<file path="src/rtl/arith_pkg.sv">
// Shared arithmetic-library types and helpers: the sequential multiplier state
// encoding and a width-generic conditional two's-complement negate.
package arith_pkg;

  typedef enum logic [1:0] {
    IDLE = 2'd0,
    CALC = 2'd1,
    DONE = 2'd2
  } seq_mult_state_t;

  // Widest operand the helper handles; callers size-cast the result, which is
  // exact because negation is taken modulo 2^n.
  localparam int ARITH_MAX_W = 64;

  function automatic logic [ARITH_MAX_W-1:0] abs_val(input logic [ARITH_MAX_W-1:0] x,
                                                     input logic                   neg);
    logic [ARITH_MAX_W-1:0] r;
    if (neg) begin
      r = ~x + 64'd1;
    end else begin
      r = x;
    end
    return r;
  endfunction

endpackage

</file>
<file path="src/rtl/seq_multiplier_if.sv">
// Operand/result handshake bundle of the sequential multiplier.
interface seq_multiplier_if #(parameter int WIDTH = 8);

  logic               in_valid;
  logic               in_ready;
  logic [WIDTH-1:0]   a;
  logic [WIDTH-1:0]   b;
  logic               is_signed;
  logic               out_valid;
  logic               out_ready;
  logic [2*WIDTH-1:0] product;
  logic               busy;

  modport master (
    output in_valid, a, b, is_signed, out_ready,
    input  in_ready, out_valid, product, busy
  );

  modport slave (
    input  in_valid, a, b, is_signed, out_ready,
    output in_ready, out_valid, product, busy
  );

endinterface

</file>
<file path="src/rtl/seq_mult_datapath.sv">
// Shift-add datapath: magnitude capture, WIDTH+1-bit add with carry, joint
// right shift of {carry, accumulator, multiplier}, and final sign restore.
module seq_mult_datapath
  import arith_pkg::*;
#(
  parameter int WIDTH = 8   // 2..32
) (
  input  logic               clk,
  input  logic               rst,
  input  logic               load,
  input  logic               step,
  input  logic               finish,
  input  logic [WIDTH-1:0]   a,
  input  logic [WIDTH-1:0]   b,
  input  logic               is_signed,
  output logic [2*WIDTH-1:0] product
);

  localparam int PW = 2 * WIDTH;
  localparam int MW = ARITH_MAX_W;

  logic [WIDTH-1:0] mcand_q, mcand_d;
  logic [WIDTH-1:0] mplier_q, mplier_d;
  logic [WIDTH-1:0] acc_q, acc_d;
  logic             neg_q, neg_d;
  logic [PW-1:0]    product_q, product_d;
  logic [WIDTH:0]   add_s;
  logic [PW-1:0]    full_s;

  // Next-state datapath: load magnitudes, iterate, or latch the signed result.
  always_comb begin
    add_s     = {1'b0, acc_q} + ({1'b0, mcand_q} & {(WIDTH+1){mplier_q[0]}});
    full_s    = {add_s, mplier_q[WIDTH-1:1]};
    mcand_d   = mcand_q;
    mplier_d  = mplier_q;
    acc_d     = acc_q;
    neg_d     = neg_q;
    product_d = product_q;
    if (load) begin
      mcand_d  = WIDTH'(abs_val(MW'(a), is_signed & a[WIDTH-1]));
      mplier_d = WIDTH'(abs_val(MW'(b), is_signed & b[WIDTH-1]));
      acc_d    = {WIDTH{1'b0}};
      neg_d    = is_signed & (a[WIDTH-1] ^ b[WIDTH-1]);
    end else if (step) begin
      acc_d    = add_s[WIDTH:1];
      mplier_d = {add_s[0], mplier_q[WIDTH-1:1]};
      // full_s already holds the final shifted magnitude on the last step
      if (finish) begin
        product_d = PW'(abs_val(MW'(full_s), neg_q));
      end else begin
        product_d = product_q;
      end
    end else begin
      acc_d = acc_q;
    end
  end

  // Datapath registers.
  always_ff @(posedge clk or posedge rst) begin
    if (rst) begin
      mcand_q   <= {WIDTH{1'b0}};
      mplier_q  <= {WIDTH{1'b0}};
      acc_q     <= {WIDTH{1'b0}};
      neg_q     <= 1'b0;
      product_q <= {PW{1'b0}};
    end else begin
      mcand_q   <= mcand_d;
      mplier_q  <= mplier_d;
      acc_q     <= acc_d;
      neg_q     <= neg_d;
      product_q <= product_d;
    end
  end

  assign product = product_q;

endmodule

</file>
<file path="src/rtl/seq_multiplier.sv">
// WIDTH-cycle shift-add multiplier with valid/ready on both sides and a
// per-transaction signed/unsigned mode.
module seq_multiplier
  import arith_pkg::*;
#(
  parameter int WIDTH = 8
) (
  input  logic            clk,
  input  logic            rst,
  seq_multiplier_if.slave bus
);

  localparam int             CW   = $clog2(WIDTH);
  localparam logic [CW-1:0]  LAST = CW'(WIDTH - 1);

  seq_mult_state_t state_q, state_d;
  logic [CW-1:0]   cnt_q, cnt_d;
  logic            in_ready_q, in_ready_d;
  logic            out_valid_q, out_valid_d;
  logic            busy_q, busy_d;
  logic            load_s, step_s, finish_s;

  // Next-state, counter and datapath strobes.
  always_comb begin
    state_d  = state_q;
    cnt_d    = cnt_q;
    load_s   = 1'b0;
    step_s   = 1'b0;
    finish_s = 1'b0;
    case (state_q)
      IDLE: begin
        if (bus.in_valid) begin
          load_s  = 1'b1;
          cnt_d   = {CW{1'b0}};
          state_d = CALC;
        end else begin
          state_d = IDLE;
        end
      end
      CALC: begin
        step_s = 1'b1;
        if (cnt_q == LAST) begin
          finish_s = 1'b1;
          cnt_d    = {CW{1'b0}};
          state_d  = DONE;
        end else begin
          cnt_d = cnt_q + CW'(1);
        end
      end
      DONE: begin
        if (bus.out_ready) begin
          state_d = IDLE;
        end else begin
          state_d = DONE;
        end
      end
      default: begin
        state_d = IDLE;
        cnt_d   = {CW{1'b0}};
      end
    endcase
    // Handshake outputs are registered copies of the next-state decode
    in_ready_d  = (state_d == IDLE);
    out_valid_d = (state_d == DONE);
    busy_d      = (state_d != IDLE);
  end

  // FSM and handshake output registers.
  always_ff @(posedge clk or posedge rst) begin
    if (rst) begin
      state_q     <= IDLE;
      cnt_q       <= {CW{1'b0}};
      in_ready_q  <= 1'b1;
      out_valid_q <= 1'b0;
      busy_q      <= 1'b0;
    end else begin
      state_q     <= state_d;
      cnt_q       <= cnt_d;
      in_ready_q  <= in_ready_d;
      out_valid_q <= out_valid_d;
      busy_q      <= busy_d;
    end
  end

  assign bus.in_ready  = in_ready_q;
  assign bus.out_valid = out_valid_q;
  assign bus.busy      = busy_q;

  seq_mult_datapath #(.WIDTH(WIDTH)) u_datapath (
    .clk       (clk),
    .rst       (rst),
    .load      (load_s),
    .step      (step_s),
    .finish    (finish_s),
    .a         (bus.a),
    .b         (bus.b),
    .is_signed (bus.is_signed),
    .product   (bus.product)
  );

endmodule

</file>
<file path="src/flat_wrapper.sv">
// flat-port wrapper written by rule: the top's interface ports become plain ports
module seq_multiplier_flat import arith_pkg::*;
#(
  parameter int WIDTH = 8
)
  (clk, rst, bus_in_valid, bus_a, bus_b, bus_is_signed, bus_out_ready, bus_in_ready, bus_out_valid, bus_product, bus_busy);
  seq_multiplier_if #(.WIDTH(WIDTH)) bus_i ();
  input  logic clk;
  input  logic rst;
  input wire logic [$bits(bus_i.in_valid)-1:0] bus_in_valid;
  input wire logic [$bits(bus_i.a)-1:0] bus_a;
  input wire logic [$bits(bus_i.b)-1:0] bus_b;
  input wire logic [$bits(bus_i.is_signed)-1:0] bus_is_signed;
  input wire logic [$bits(bus_i.out_ready)-1:0] bus_out_ready;
  output wire logic [$bits(bus_i.in_ready)-1:0] bus_in_ready;
  output wire logic [$bits(bus_i.out_valid)-1:0] bus_out_valid;
  output wire logic [$bits(bus_i.product)-1:0] bus_product;
  output wire logic [$bits(bus_i.busy)-1:0] bus_busy;
  assign bus_i.in_valid = bus_in_valid;
  assign bus_i.a = bus_a;
  assign bus_i.b = bus_b;
  assign bus_i.is_signed = bus_is_signed;
  assign bus_i.out_ready = bus_out_ready;
  assign bus_in_ready = bus_i.in_ready;
  assign bus_out_valid = bus_i.out_valid;
  assign bus_product = bus_i.product;
  assign bus_busy = bus_i.busy;
  seq_multiplier #(.WIDTH(WIDTH)) u_core (.clk(clk), .rst(rst), .bus(bus_i));
endmodule
</file>
<file path="config.mk">
export PLATFORM = asap7
export DESIGN_NAME = seq_multiplier_flat
export DESIGN_NICKNAME = d
export VERILOG_FILES = /design/src/rtl/arith_pkg.sv /design/src/rtl/seq_multiplier_if.sv /design/src/rtl/seq_mult_datapath.sv /design/src/rtl/seq_multiplier.sv /design/src/flat_wrapper.sv
export SDC_FILE = /design/constraint.sdc
export NUM_CORES = 1
export LEC_CHECK = 0
export ABC_AREA = 1
export BUFFER_PORTS_ARGS = -buffer_cell BUFx2_ASAP7_75t_R
export CAP_MARGIN = 20
export CORE_MARGIN = 1
export CORE_UTILIZATION = 49
export CORNER = BC
export CTS_CLUSTER_DIAMETER = 5
export DETAILED_ROUTE_END_ITERATION = 6
export PLACE_DENSITY = 0.73
export SLEW_MARGIN = 20
export SYNTH_ARGS = -nofsm -noshare
export SYNTH_HDL_FRONTEND = slang
export SYNTH_SLANG_ARGS = --single-unit
</file>
<file path="constraint.sdc">
# times in ps, capacitances in fF
create_clock -name clk -period 279 [get_ports clk]
set_clock_uncertainty 5 [all_clocks]
set_input_delay 55.8 -clock clk [delete_from_list [all_inputs] [get_ports clk]]
set_output_delay 55.8 -clock clk [all_outputs]
set_load 0.5 [all_outputs]
</file>
<file path="asap7_excerpts/config.mk">
# From asap7/config.mk (excerpt)
# A value set with ?= is a default, which the design's own settings replace.
export DONT_USE_CELLS          = *x1p*_ASAP7* *xp*_ASAP7*
export DONT_USE_CELLS          += SDF* ICG*
export IO_PLACER_H             ?= M4
export IO_PLACER_V             ?= M5
export PLACE_DENSITY ?= 0.60
export MIN_ROUTING_LAYER       ?= M2
export MIN_CLK_ROUTING_LAYER   ?= M4
export MAX_ROUTING_LAYER       ?= M7
</file>
<file path="asap7_excerpts/tech.lef">
# From asap7/lef/asap7_tech_1x_201209.lef (excerpt)
LAYER M2
  TYPE ROUTING ;
  DIRECTION HORIZONTAL ;
  WIDTH 0.018 ;
  PITCH 0.045 0.036 ;
END M2
LAYER M3
  TYPE ROUTING ;
  DIRECTION VERTICAL ;
  PITCH 0.036 ;
  WIDTH 0.018 ;
END M3
LAYER M4
  TYPE ROUTING ;
  DIRECTION HORIZONTAL ;
  PITCH 0.048 ;
  WIDTH 0.024 ;
END M4
LAYER M5
  TYPE ROUTING ;
  DIRECTION VERTICAL ;
  PITCH 0.048 ;
  WIDTH 0.024 ;
END M5
LAYER M6
  TYPE ROUTING ;
  DIRECTION HORIZONTAL ;
  PITCH 0.064 ;
  WIDTH 0.032 ;
END M6
LAYER M7
  TYPE ROUTING ;
  DIRECTION VERTICAL ;
  PITCH 0.064 ;
  WIDTH 0.032 ;
  TYPE ROUTING ;
  DIRECTION VERTICAL ;
END M7
# From asap7/lef/asap7sc7p5t_28_R_1x_220121a.lef (excerpt)
SITE asap7sc7p5t
  CLASS CORE ;
  SIZE 0.054 BY 0.270 ;
END asap7sc7p5t
</file>
<file path="asap7_excerpts/setRC.tcl">
# From asap7/setRC.tcl (excerpt)
# kohm/um and fF/um, for estimates until the routed wires are extracted.
set_layer_rc -layer M2 -resistance 4.62311E-02 -capacitance 1.84542E-01
set_layer_rc -layer M3 -resistance 3.63251E-02 -capacitance 1.53955E-01
set_layer_rc -layer M4 -resistance 2.03083E-02 -capacitance 1.89434E-01
set_layer_rc -layer M5 -resistance 1.93005E-02 -capacitance 1.71593E-01
set_layer_rc -layer M6 -resistance 1.18619E-02 -capacitance 1.76146E-01
set_layer_rc -layer M7 -resistance 1.25311E-02 -capacitance 1.47030E-01
set_wire_rc -signal -resistance 3.23151E-02 -capacitance 1.73323E-01
set_wire_rc -clock -resistance 5.13971E-02 -capacitance 1.44549E-01
</file>
<file path="asap7_excerpts/cells.lib">
/* An excerpt, not the whole library; the values are those that the flow read. Cells: for some kinds
   of gate, the type with the most instances after synthesis of run 1. Some cells of the worst setup
   path after synthesis of run 1 are included. Delay tables are given for some arcs of that path,
   cut to the rows and columns near its slews and loads. Units and nominal conditions, the same in
   each file, are given once. Other cells, attributes and tables are omitted. */
/* asap7/lib/NLDM/asap7sc7p5t_INVBUF_RVT_FF_nldm_220122.lib.gz */
library (asap7sc7p5t_INVBUF_RVT_FF_nldm_211120) {
  delay_model : table_lookup;
  capacitive_load_unit (1,ff);
  leakage_power_unit : "1pW";
  time_unit : "1ps";
  voltage_unit : "1V";
  input_threshold_pct_fall : 50;
  input_threshold_pct_rise : 50;
  nom_temperature : 0;
  nom_voltage : 0.77;
  output_threshold_pct_fall : 50;
  output_threshold_pct_rise : 50;
  slew_lower_threshold_pct_fall : 10;
  slew_lower_threshold_pct_rise : 10;
  slew_upper_threshold_pct_fall : 90;
  slew_upper_threshold_pct_rise : 90;
  operating_conditions (PVT_0P77V_0C) {
    process : 1;
    temperature : 0;
    voltage : 0.77;
  }
  lu_table_template (delay_template_7x7_x1) {
    variable_1 : input_net_transition;
    variable_2 : total_output_net_capacitance;
  }
  cell (BUFx12f_ASAP7_75t_R) {
    area : 0.26244;
    pin (Y) {
      direction : output;
      function : "A";
      timing () {
        related_pin : "A";
        timing_sense : positive_unate;
        timing_type : combinational;
        cell_fall (delay_template_7x7_x1) {
          index_1 ("5, 10, 20");
          index_2 ("5.76, 11.52, 23.04");
          values ( \
            "12.252, 13.9989, 16.9135", \
            "13.8548, 15.603, 18.5397", \
            "16.8647, 18.6264, 21.5805" \
          );
        }
      }
    }
    pin (A) {
      direction : input;
      capacitance : 2.60175;
      rise_capacitance : 2.60175;
      fall_capacitance : 2.59691;
    }
  }
  cell (INVx1_ASAP7_75t_R) {
    area : 0.04374;
    leakage_power () {
      value : 32.6162;
    }
    pin (Y) {
      direction : output;
      function : "!A";
    }
    pin (A) {
      direction : input;
      capacitance : 0.683716;
      rise_capacitance : 0.683678;
      fall_capacitance : 0.683716;
    }
  }
}
/* asap7/lib/NLDM/asap7sc7p5t_SIMPLE_RVT_FF_nldm_211120.lib.gz */
library (asap7sc7p5t_SIMPLE_RVT_FF_nldm_250407) {
  lu_table_template (delay_template_7x7) {
    variable_1 : input_net_transition;
    variable_2 : total_output_net_capacitance;
  }
  cell (FAx1_ASAP7_75t_R) {
    area : 0.20412;
    pin (CON) {
      direction : output;
      function : "(!A * !B) + (!A * !CI) + (!B * !CI)";
    }
    pin (SN) {
      direction : output;
      function : "(A * B * !CI) + (A * !B * CI) + (!A * B * CI) + (!A * !B * !CI)";
      timing () {
        related_pin : "B";
        timing_sense : non_unate;
        timing_type : combinational;
        cell_fall (delay_template_7x7) {
          index_1 ("20, 40");
          index_2 ("2.88, 5.76");
          values ( \
            "57.5141, 92.8292", \
            "63.7409, 99.1487" \
          );
        }
      }
    }
    pin (A) {
      direction : input;
      capacitance : 2.04328;
      rise_capacitance : 2.04328;
      fall_capacitance : 2.0414;
    }
    pin (B) {
      direction : input;
      capacitance : 2.24198;
      rise_capacitance : 2.23871;
      fall_capacitance : 2.24198;
    }
    pin (CI) {
      direction : input;
      capacitance : 1.65129;
      rise_capacitance : 1.64904;
      fall_capacitance : 1.65129;
    }
  }
  cell (NAND2x2_ASAP7_75t_R) {
    area : 0.1458;
    pin (Y) {
      direction : output;
      function : "(!A) + (!B)";
      timing () {
        related_pin : "A";
        timing_sense : negative_unate;
        timing_type : combinational;
        cell_rise (delay_template_7x7) {
          index_1 ("10, 20, 40, 80");
          index_2 ("1.44, 2.88");
          values ( \
            "9.34862, 11.3785", \
            "12.2252, 14.6549", \
            "16.3774, 19.5022", \
            "22.4811, 26.5498" \
          );
        }
      }
    }
    pin (A) {
      direction : input;
      capacitance : 2.09909;
      rise_capacitance : 2.09909;
      fall_capacitance : 2.03619;
    }
    pin (B) {
      direction : input;
      capacitance : 2.22176;
      rise_capacitance : 2.21795;
      fall_capacitance : 2.22176;
    }
  }
  cell (NOR2x1_ASAP7_75t_R) {
    area : 0.08748;
    cell_leakage_power : 45.8729;
    leakage_power () {
      value : 45.8729;
    }
    pin (Y) {
      direction : output;
      function : "(!A * !B)";
    }
    pin (A) {
      direction : input;
      capacitance : 1.08944;
      rise_capacitance : 1.05275;
      fall_capacitance : 1.08944;
    }
    pin (B) {
      direction : input;
      capacitance : 1.10419;
      rise_capacitance : 1.10419;
      fall_capacitance : 1.10223;
    }
  }
  cell (NOR2x2_ASAP7_75t_R) {
    area : 0.1458;
    pin (Y) {
      direction : output;
      function : "(!A * !B)";
      timing () {
        related_pin : "B";
        timing_sense : negative_unate;
        timing_type : combinational;
        cell_fall (delay_template_7x7) {
          index_1 ("10, 20, 40, 80");
          index_2 ("1.44, 2.88");
          values ( \
            "7.20706, 9.18673", \
            "8.93499, 11.553", \
            "11.2469, 14.6501", \
            "14.3224, 18.793" \
          );
        }
      }
    }
    pin (A) {
      direction : input;
      capacitance : 2.10831;
      rise_capacitance : 2.03878;
      fall_capacitance : 2.10831;
    }
    pin (B) {
      direction : input;
      capacitance : 2.22658;
      rise_capacitance : 2.22658;
      fall_capacitance : 2.22236;
    }
  }
}
/* asap7/lib/NLDM/asap7sc7p5t_SEQ_RVT_FF_nldm_220123.lib */
library (asap7sc7p5t_SEQ_RVT_FF_nldm_220123) {
  lu_table_template (delay_template_7x7) {
    variable_1 : input_net_transition;
    variable_2 : total_output_net_capacitance;
  }
  cell (DFFASRHQNx1_ASAP7_75t_R) {
    area : 0.37908;
    leakage_power () {
      value : 190.671;
    }
    pin (QN) {
      direction : output;
      function : "IQN";
      timing () {
        related_pin : "CLK";
        timing_sense : non_unate;
        timing_type : rising_edge;
        cell_fall (delay_template_7x7) {
          index_1 ("5, 10");
          index_2 ("0.72, 1.44");
          values ( \
            "36.5224, 40.4407", \
            "38.0546, 41.9779" \
          );
        }
      }
    }
    pin (CLK) {
      direction : input;
      capacitance : 0.503152;
      rise_capacitance : 0.503152;
      fall_capacitance : 0.502958;
    }
    pin (D) {
      direction : input;
      capacitance : 0.623429;
      rise_capacitance : 0.623429;
      fall_capacitance : 0.620511;
    }
    pin (RESETN) {
      direction : input;
      capacitance : 0.802909;
      rise_capacitance : 0.802909;
      fall_capacitance : 0.800303;
    }
    pin (SETN) {
      direction : input;
      capacitance : 1.16446;
      rise_capacitance : 1.16211;
      fall_capacitance : 1.16446;
    }
    ff (IQN,IQNN) {
      clear : "!SETN";
      clocked_on : "CLK";
      next_state : "!D";
      preset : "!RESETN";
    }
  }
}
</file>
Word level (Yosys, flattened, before mapping)
Index checks and enable logic that the tools add are counted.
Operators by class
  reduce and logical (&&, ||, !) cells: 6
  multiplexer cells: 19
  add/sub/neg operators: 5
  bitwise operators: 10
  equal/unequal tests: 5
Operators by type and width (number)
  $mux W8: 6
  $add A16 B1 Y16 const B: 1
  $add A8 B1 Y8 const B: 2
  $mux W16: 1
  $not A16 Y16: 1
  $not A8 Y8: 2
  $add A8 B9 Y9: 1
  $and A8 B9 Y9: 1
  $pmux W3 S3: 1
  $mux W1: 6
  $mux W3: 2
  $pmux W2 S3: 1
  $eq A2 B2 Y1 const B: 2
  $logic_not A2 Y1: 2
  $mux W2: 2
  $reduce_bool A2 Y1: 2
  $add A3 B1 Y3 const B: 1
  $and A1 B1 Y1: 3
  $eq A3 B3 Y1 const B: 1
  $reduce_and A3 Y1: 1
  $eq A2 B1 Y1 const B: 1
  $ne A2 B2 Y1 const B: 1
  $not A1 Y1: 2
  $reduce_and A2 Y1: 1
  $xor A1 B1 Y1: 1
Word-level totals
  output and inout bits: 19
  register bits after elaboration: 49

Longest topological paths before layout
Gate-level depths: netlist of run 1.
  depth in word-level cells: 5
  mapped depth: 14
  mapped depth without buffers: 12

Hierarchy
From an unflattened synthesis of run 1, not the netlist that was laid out.
Unflattened totals
  cell total of the unflattened synthesis: 381
  area, all modules: 50.943 sq um
By module, submodules not included
  seq_mult_datapath: area each 44.659 sq um, cells each 338, times used 1
  seq_multiplier: area each 6.284 sq um, cells each 43, times used 1

Least setup slack after synthesis of run 1
No wires, ideal clock.
  path kind: register to register
  from: register u_core.u_datapath.mplier_q[0]
  to: register u_core.u_datapath.product_q[14] (netlist: u_core.u_datapath.product[14])
  slack: -25.3 ps
  buffers on the path: 2
  period minus slack after synthesis: 304.3 ps
  data required time: 259.1 ps
  data arrival time: 284.4 ps
  stages on the path, launching flop included: 14
  path through: DFFASRHQNx1 -> BUFx6f -> BUFx12f -> NOR2x1 -> FAx1 -> NAND3x1 -> NOR2x1 -> NAND2x2 -> OAI21x1 -> NAND2x2 -> NOR2x2 -> NOR2x1 -> OAI21x1 -> NAND2x2
Between the ends
  cells in the longest elaborated chain, start to end: 5
RTL lines
  start, declared: RTL line seq_mult_datapath.sv:23  | logic [WIDTH-1:0] mplier_q, mplier_d;
  start signal, assigned: RTL line seq_mult_datapath.sv:62  | mplier_q <= {WIDTH{1'b0}};
  start signal, assigned: RTL line seq_mult_datapath.sv:68  | mplier_q <= mplier_d;
  $and A8 B9 Y9 (*): RTL line seq_mult_datapath.sv:32  | add_s = {1'b0, acc_q} + ({1'b0, mcand_q} & {(WIDTH+1){mplier_q[0]}});
  $add A8 B9 Y9 (*): RTL line seq_mult_datapath.sv:32
  $not A16 Y16: RTL line arith_pkg.sv:19  | r = ~x + 64'd1;
  $add A16 B1 Y16: RTL line arith_pkg.sv:19
  $mux W16 (*): RTL line arith_pkg.sv:18  | if (neg) begin
  end signal, assigned: RTL line seq_mult_datapath.sv:65  | product_q <= {PW{1'b0}};
  end signal, assigned: RTL line seq_mult_datapath.sv:71  | product_q <= product_d;
  end, declared: RTL line seq_mult_datapath.sv:26  | logic [PW-1:0] product_q, product_d;
Mark *: on every way between the ends. The rest lies on a longest branch, timed or not.
A chain may end at the register's enable or synchronous reset.

Worst setup path in the final report of run 1
Ends and elaborated chain as after synthesis.

Use of the excerpt's cells after synthesis of run 1
Instances and area
  INVx1: number 61, total area 2.668 sq um
  NOR2x1: number 55, total area 4.811 sq um
  DFFASRHQNx1: number 48, total area 18.196 sq um
  NAND2x2: number 4, total area 0.583 sq um
  NOR2x2: number 4, total area 0.583 sq um
  BUFx12f: number 1, total area 0.262 sq um
  FAx1: number 1, total area 0.204 sq um
  types not in the excerpt (24): number 201, total area 22.482 sq um
  total: number 375, total area 49.791 sq um

Cell delays on the worst setup path before layout of run 1
No wires, ideal clock.
Launch
  path kind: register to register
  launch clock arrival: 0.0 ps
Arcs
  DFFASRHQNx1: timing arc CLK to QN, edge in and out rise to fall, input slew 0.0 ps, output load 1.33 fF, arc delay 38.3 ps
  BUFx6f: timing arc A to Y, edge in and out fall to fall, input slew 18.3 ps, output load 9.88 fF, arc delay 19.5 ps
  BUFx12f: timing arc A to Y, edge in and out fall to fall, input slew 12.0 ps, output load 13.42 fF, arc delay 16.7 ps
  NOR2x1: timing arc A to Y, edge in and out fall to rise, input slew 10.4 ps, output load 3.32 fF, arc delay 15.0 ps
  FAx1: timing arc B to SN, edge in and out rise to fall, input slew 28.5 ps, output load 3.04 fF, arc delay 62.2 ps
  NAND3x1: timing arc C to Y, edge in and out fall to rise, input slew 50.3 ps, output load 2.18 fF, arc delay 28.9 ps
  NOR2x1: timing arc B to Y, edge in and out rise to fall, input slew 31.5 ps, output load 3.14 fF, arc delay 18.8 ps
  NAND2x2: timing arc A to Y, edge in and out fall to rise, input slew 22.6 ps, output load 2.16 fF, arc delay 14.0 ps
  OAI21x1: timing arc A2 to Y, edge in and out rise to fall, input slew 15.2 ps, output load 3.69 fF, arc delay 14.2 ps
  NAND2x2: timing arc B to Y, edge in and out fall to rise, input slew 25.3 ps, output load 6.71 fF, arc delay 20.2 ps
  NOR2x2: timing arc B to Y, edge in and out rise to fall, input slew 26.5 ps, output load 1.10 fF, arc delay 9.0 ps
  NOR2x1: timing arc B to Y, edge in and out fall to rise, input slew 11.4 ps, output load 1.08 fF, arc delay 8.7 ps
  OAI21x1: timing arc A2 to Y, edge in and out rise to fall, input slew 11.1 ps, output load 2.22 fF, arc delay 10.4 ps
  NAND2x2: timing arc B to Y, edge in and out fall to rise, input slew 19.4 ps, output load 0.62 fF, arc delay 8.5 ps
At the end point
  data arrival time: 284.4 ps
  data required time: 259.1 ps
  slack: -25.3 ps

==> metrics.md, run 1 <==
| Metric | Value |
|---|---|
| Die ar. | `145.9 sq um` |
| Seq pwr share | `28.2%` |
| Comb power frac | `64.8%` |
| Synthesized area per cell | `0.1328 sq um` |
| Total wire length | `806 um` |
| Maximum vdd drop | `7.753 mV` |
| Final Cell Area | `59.76 sq um` |
| Seq/Total Area, Yosys | `36.54%` |
| CP max stage delay | `48 ps` |
| Delay-heaviest family, CP | `simple AND/OR/NAND/NOR gates` |
| Post-Route Setup TNS | `0 ps` |
| Final Hold Slack | `21.01 ps` |
| Cells after synthesis | `375` |
| DRT iter0 DRCs | `58` |
| Tmin final | `268.6 ps` |
| Global Route Usage Sum | `7.133%` |
| ANT nets after route | `0` |
| Relative slew slack | `62.35%` |
| Netlist Area Pre-Place | `49.79 sq um` |
| Fmax | `3723 MHz` |
| Nets | `508` |
| Max cap viols | `0` |
| Core area | `100.3 sq um` |
| Clock-pin slew on the worst setup and hold paths | `33 ps` |
| Crit path from | `u_core.u_datapath.mplier_q[0]` |
| WP data arrival | `293 ps` |
| Post-DR wirelength/cell | `1.437 um` |
| Synth top area share | `36.54%` |
| Final setup fails | `0` |
| Worst-margin pin slew | `120.5 ps` |
| Gr ovfl total | `0` |
| Min-delay worst type | `in2async` |
| # hold bufs at CTS | `0` |
| Yosys cell types | `31` |
| Chip height | `12.08 um` |
| Worst Path Buf+Inv | `3` |
| Period utilization | `96.27%` |
| Pre-CTS setup slack | `-17.48 ps` |
| Status | `finished clean` |
| Pleak | `0.03098 uW` |
| CP dominant cell by count | `NAND2x2` |
| P_int | `1078 uW` |
| Clock Power Share | `6.9%` |
| H-tree depth | `2` |
| PwrDens | `31,510 nW/um^2` |
| #FFs+latches synth | `48` |
| WP data required | `304 ps` |
| Ordered cell list for the critical path | `BUFx3 -> BUFx12f -> NOR2x1 -> XOR2x2 -> NOR2x2 -> AOI21x1 -> XOR2x2 -> NAND2x2 -> NAND2x2 -> BUFx3 -> NOR3x1 -> OAI21x1 -> NAND2x2` |
| CP max FO | `14` |
| Area Growth Syn to Fin | `20.03%` |
| Largest buffer count on any clock path | `2` |
| Net Sw Power | `804.7 uW` |
| Final core utilization | `59.56%` |
| First-pass GRT wire length | `1.395 mm` |
| Sw Ratio | `42.73%` |
| Vias per cell | `5.799` |
| # rows | `37` |
| Final hold violation count | `0` |
| Top post-synthesis cells by area | `DFFASRHQNx1 37%, NOR2x1 9.7%, AO21x1 7.7%` |
| Final number of max-transition violations | `0` |
| CTS sink cnt | `48` |
| Critical Path Source Type | `register` |
| Ratio of cells with drive above 1 in the final layout | `28.75%` |
| Drt pass-1 iters | `3` |
| Gp weighted congestion | `0.5418` |
| Largest net degree at the start of global routing | `29` |
| CP Capture Type | `register` |
| CTS Root Cell | `BUFx2` |
| Critical path class | `reg2reg` |
| Final WS setup | `10.39 ps` |
| Vias in the first global route | `3,144` |
| Leading area contributor after synthesis | `DFFASRHQNx1` |
| Vias post-DR | `3,253` |
| Chip width | `12.08 um` |
| Ant. Diodes | `0` |
| Total I/O pin count | `40` |
| Clock latency on the worst-skew pair | `42 ps` |
| Placement Cell Area | `57.78 sq um` |
| Number of buffers created by CTS | `5` |
| CP max-delay cell | `DFFASRHQNx1` |
| Worst reg2reg path startpoint | `u_core.u_datapath.mplier_q[0]` |
| TritonCTS clock tree | `built` |
| PortBufs | `39` |
| Post-DP HPWL | `661.2 um` |
| Synth Warn # | `1` |
| Drc violations | `0` |
| Initial Utilization | `49.62%` |
[through the flow]
step,power [uW],std cells
6_report,1883,561
5_1_grt,1956,561
4_1_cts,1841,555
3_5_place_dp,1693,544
3_3_place_gp,1677,544
2_1_floorplan,1514,422
[cell type report]
type                    instances  area [sq um]
inverters                      62         2.726
flip-flops and latches         48         18.20
clock buffers                   7        0.6124
fillers                       563         40.58
clock inverters                 1       0.08748
repair buffers                 69         5.759
multi-input cells             252         28.12
well taps                      74         2.158
tie cells                      48         2.100
[kinds of logic after synthesis]
family / Yosys count / synth area share [%]
and+or+nand+nor: 119 / 23.51
AOI/OAI and AO/OA: 96 / 20.03
buffers and inverters: 74 / 7.760
DFF: 48 / 36.54
xor gates and xnor gates: 36 / 11.65
adders and majority gates: 1 / 0.4100
other: 1 / 0.08785
[placed cells by master (no fill, tap or decap), drive strengths merged, types with 2 or more instances in the layout]
cell and count:
DFFASRHQN 48, INV 63, BUF 76, NAND3 4, AND3 7, OA21 7, OR4 2, XNOR2 10
NAND2 32, TIEHI 48, NOR2 59, AOI21 12, AO221 2, XOR2 26, AND2 5, AO21 45
OAI22 2, NOR3 7, AO32 9, OR2 2, OAI21 18
[synthesized netlist by cell type (all sizes together)]
library cell	number
DFFASRHQN	48
OR2	2
BUF	12
AOI21	12
OR3	1
AO32	9
AOI211	1
AO221	2
AO21	45
OR4	2
XNOR2	10
AND3	7
TIEHI	1
NAND3	4
FA	1
NAND2	32
NOR3	7
OA21	7
XOR2	26
INV	62
NOR2	59
OAI21	18
AND2	5
OAI22	2
[power by group through the flow]
stage | Clock (uW) | Combinational [uW] | Sequential [uW]
floorplan | 0 | 980 | 534
CTS | 134 | 1180 | 528
global placement | 0 | 1140 | 534
finish | 131 | 1220 | 531
global route | 140 | 1280 | 540
detailed placement | 0 | 1160 | 537
[final timing paths]
kind                       cells past startpoint                            end  slack (ps)
hold / removal                                 2  u_core.u_datapath.product[14]          21
setup / recovery                              13  u_core.u_datapath.product[14]          10
max in group asynchronous                      3            u_core.bus.in_ready         182
setup reg to reg                              13  u_core.u_datapath.product[14]          10
min in group clk                               2   u_core.u_datapath.mcand_q[0]          24
hold reg to reg                                1   u_core.u_datapath.mcand_q[7]          36
[state kept, by name, indices dropped and copies added (netlist names)]
signal / flops
u_core.u_datapath.product: 16
u_core.u_datapath.acc_q: 8
u_core.u_datapath.mcand_q: 8
u_core.u_datapath.mplier_q: 8
u_core.cnt_q: 3
u_core.bus.busy: 1
u_core.bus.in_ready: 1
u_core.bus.out_valid: 1
u_core.state_q: 1
u_core.u_datapath.neg_q: 1
[per-layer routing]
metal,GRT usage [%],vias up,wire [um]
M1,-,1361,-
M7,0,-,0
M6,0,0,0
M3,14.22,131,397
M4,1.810,14,62
M2,17.02,1747,329
M5,1.873,0,16
[what timing repair did]
action                                 CTS  global route
endpoints found under the hold margin    0             0
pin swaps                                2             8
setup buffers                            3             6
gates resized for setup                  0             5
setup endpoints to repair                3             3
[worst reg2reg max path: cells and delay by family (launching register included)]
kind | cells | stage delay, ps
AND/OR/NAND/NOR | 6 | 72
XOR/XNOR | 2 | 59
buffers and inverters | 3 | 54
flip-flops | 1 | 48
AO/OA/AOI/OAI | 2 | 20
Note: power is estimated with default switching activity, not from simulation.
==> run 2: changes to the inputs <==
--- a/config.mk
+++ b/config.mk
@@ -13,7 +13,7 @@
 export CORNER = BC
 export CTS_CLUSTER_DIAMETER = 5
 export DETAILED_ROUTE_END_ITERATION = 6
-export PLACE_DENSITY = 0.73
+export PLACE_DENSITY = 0.7
 export SLEW_MARGIN = 20
 export SYNTH_ARGS = -nofsm -noshare
 export SYNTH_HDL_FRONTEND = slang
==> constraint.sdc (replaced) <==
# times in ps, capacitances in fF
create_clock -name clk -period 310 [get_ports clk]
set_clock_uncertainty 5 [all_clocks]
set_input_delay 62 -clock clk [delete_from_list [all_inputs] [get_ports clk]]
set_output_delay 62 -clock clk [all_outputs]
set_load 0.5 [all_outputs]
==> metrics.md, run 2 (synthesis results as in run 1) <==
| Metric | Value |
|---|---|
| Status | `finished clean` |
| First-pass GRT wire length | `1.370 mm (-1.8%)` |
| Drc violations | `0 (unchanged)` |
| Ratio of cells with drive above 1 in the final layout | `24.79% (-4.0 points)` |
| Worst reg2reg path startpoint | `u_core.u_datapath.mplier_q[0]` |
| CP max FO | `12 (-2)` |
| Global Route Usage Sum | `7.009% (-0.12 points)` |
| Reg2Reg Setup Slack | `10 ps (about the same)` |
| Chip height | `12.08 um (unchanged)` |
| Relative slew slack | `60.77% (-1.6 points)` |
| Initial Utilization | `49.62% (unchanged)` |
| Final number of max-transition violations | `0 (unchanged)` |
| Drt pass-1 iters | `4 (+1)` |
| CP Capture Type | `register` |
| CP max stage delay | `61 ps (+14 ps)` |
| Ordered cell list for the critical path | `BUFx3 -> NOR2x1 -> XOR2x2 -> NOR2x2 -> AOI21x1 -> XOR2x2 -> NAND2x1 -> NAND2x2 -> NOR2x2 -> NOR2x1 -> OAI21x1 -> NAND2x2` |
| Vias per cell | `5.804 (+0.10%)` |
| Vias in the first global route | `3,003 (-4.5%)` |
| Ant. Diodes | `0 (unchanged)` |
| WP data arrival | `324 ps (+31 ps)` |
| H-tree depth | `2 (unchanged)` |
| Hold wc startpoint | `bus_a[0]` |
| WL M3 | `382 um (-3.8%)` |
| Number of buffers created by CTS | `5 (unchanged)` |
| # rows | `37 (unchanged)` |
| Final Cell Area | `57.56 sq um (-3.7%)` |
| Max cap viols | `0 (unchanged)` |
| Total wire length | `788 um (-2.2%)` |
| FF-to-FF path depth | `12 (-1)` |
| Post-DP HPWL | `653.3 um (-1.2%)` |
| Total I/O pin count | `40 (unchanged)` |
| Final setup fails | `0 (unchanged)` |
| PortBufs | `39 (unchanged)` |
| Clock-pin slew on the worst setup and hold paths | `34 ps (+2 ps)` |
| Worst-margin pin slew | `125.5 ps (+5.057 ps)` |
| TritonCTS clock tree | `built` |
| Core area | `100.3 sq um (unchanged)` |
| Largest buffer count on any clock path | `2 (unchanged)` |
| Nets | `489 (-3.7%)` |
| CP max-delay cell | `DFFASRHQNx1` |
| Critical Path Source Type | `register` |
| RSZ-0062 raised after global routing | `false` |
| Post-CTS sizing | `0 (unchanged)` |
| Period utilization | `96.86% (+0.59 points)` |
| Final hold violation count | `0 (unchanged)` |
| WHS Path Cells | `2` |
| Finished Layout Cells | `542 (-3.4%)` |
| Min-delay worst type | `in2reg` |
| ANT nets after route | `0 (unchanged)` |
| Largest register FFs | `16 (unchanged)` |
| Post-DR wirelength/cell | `1.454 um (+1.2%)` |
| WP data required | `334 ps (+31 ps)` |
| DP Cell Count | `532 (-2.2%)` |
| M4 WL | `70 um (+13%)` |
| Placement Cell Area | `56.56 sq um (-2.1%)` |
| Area Growth Syn to Fin | `15.61%` |
| Endpoint, Worst Hold | `u_core.u_datapath.mcand_q[0]` |
| Commonest non-fill, non-tap cell in the layout | `INVx1` |
| Die ar. | `145.9 sq um (unchanged)` |
| Largest net degree at the start of global routing | `23 (-21%)` |
| Chip width | `12.08 um (unchanged)` |
| CTS sink cnt | `48 (unchanged)` |
| Fmax | `3330 MHz (-11%)` |
| Pleak | `0.02869 uW (-7.4%)` |
| PwrDens | `27,580 nW/um^2 (-12%)` |
| Maximum vdd drop | `7.494 mV (-3.3%)` |
| Worst r2r dst | `u_core.u_datapath.product[14]` |
| DRT M2 WL | `318 um (-3.3%)` |
| Tmin final | `300.3 ps (+31.67 ps)` |
| Fillers | `573 (+1.8%)` |
| Clock latency on the worst-skew pair | `43 ps (+2 ps)` |
| Critical path class | `reg2reg` |
| CTS Root Cell | `BUFx2` |
| Gr ovfl total | `0 (unchanged)` |
| DRT iter0 DRCs | `29 (-50%)` |
| Gp weighted congestion | `0.5545 (+2.3%)` |
| Most frequent cells in the layout | `61 x INVx1, 55 x NOR2x1, 48 x DFFASRHQNx1, 48 x TIEHIx1` |
| Vias post-DR | `3,146 (-3.3%)` |
-- run 2: cell count changes in the layout (fill, tap and decap cells not counted), moves of 2 or more --
cell,delta
NOR2x1,+2
NOR2x2,-2
BUFx3,-17
INVx3,+2
-- run 2: worst max-delay path by stage --
stage	from	slack, ps	cells past startpoint	end
after global routing	u_core.u_datapath.mplier_q[0]	0.08	12	u_core.u_datapath.product[14]
after global placement	u_core.u_datapath.mplier_q[0]	6	11	u_core.u_datapath.product[14]
after detailed placement	u_core.u_datapath.mplier_q[0]	-1	11	u_core.u_datapath.product[14]
after floorplan	u_core.u_datapath.mplier_q[0]	6	13	u_core.u_datapath.product[14]
final	u_core.u_datapath.mplier_q[0]	10	12	u_core.u_datapath.product[14]
after CTS	u_core.u_datapath.mplier_q[0]	12	12	u_core.u_datapath.product[14]
-- run 2: what timing repair did --
| action | CTS | global route |
|---|---|---|
| setup endpoints to repair | 2 | 0 |
| setup buffers | 2 | 0 |
| hold buffers | 0 | 0 |
-- run 2: power breakdown --
group	switching [uW]	internal, uW	total (uW)	leakage (uW)
Clock	81.9	29.5	111	0.000409
Sequential	123	373	496	0.00542
Combinational	490	490	981	0.0229
-- run 2: metal layers --
| layer | global-route usage [%] | up-vias | share of wire [%] |
|---|---|---|---|
| M4 | 1.864 | 17 | 8.9 |
| M2 | 16.75 | 1669 | 40 |
| M3 | 13.95 | 136 | 48 |
| M6 | 0 | 0 | 0 |
| M1 | - | 1324 | - |
| M5 | 1.761 | 0 | 2.3 |
| M7 | 0 | - | 0 |
-- run 2: area by class of cell --
class	instances	area, sq um	share of cell area [%]
Sequential cell	48	18.20	31.61
Tap cell	74	2.158	3.749
Timing Repair Buffer	50	3.864	6.712
Clock inverter	3	0.4666	0.8105
Multi-Input combinational cell	252	27.69	48.10
Inverter	62	2.726	4.737
Tie cell	48	2.100	3.647
Clock buffer	5	0.3645	0.6332
-- run 2: critical path, delay by kind of cell, from the launching register on --
kind	cells	cell delay (ps)
simple gates	7	97
xor+xnor	2	63
flops	1	61
buf+inv	1	33
compound gates	2	21
-- run 2: stage by stage --
step	setup slack [ps]	power [uW]	hold slack (ps)	setup TNS (ps)	util [%]
detailed placement	-1.160	1473	36.70	-1.160	56.36
global route	0.08199	1653	23.76	0	57.37
CTS	11.99	1596	25.72	0	57.37
finish	9.726	1588	26.23	0	57.37
floorplan	5.686	1361	33.58	0	-
global placement	6.208	1461	36.04	0	56.36
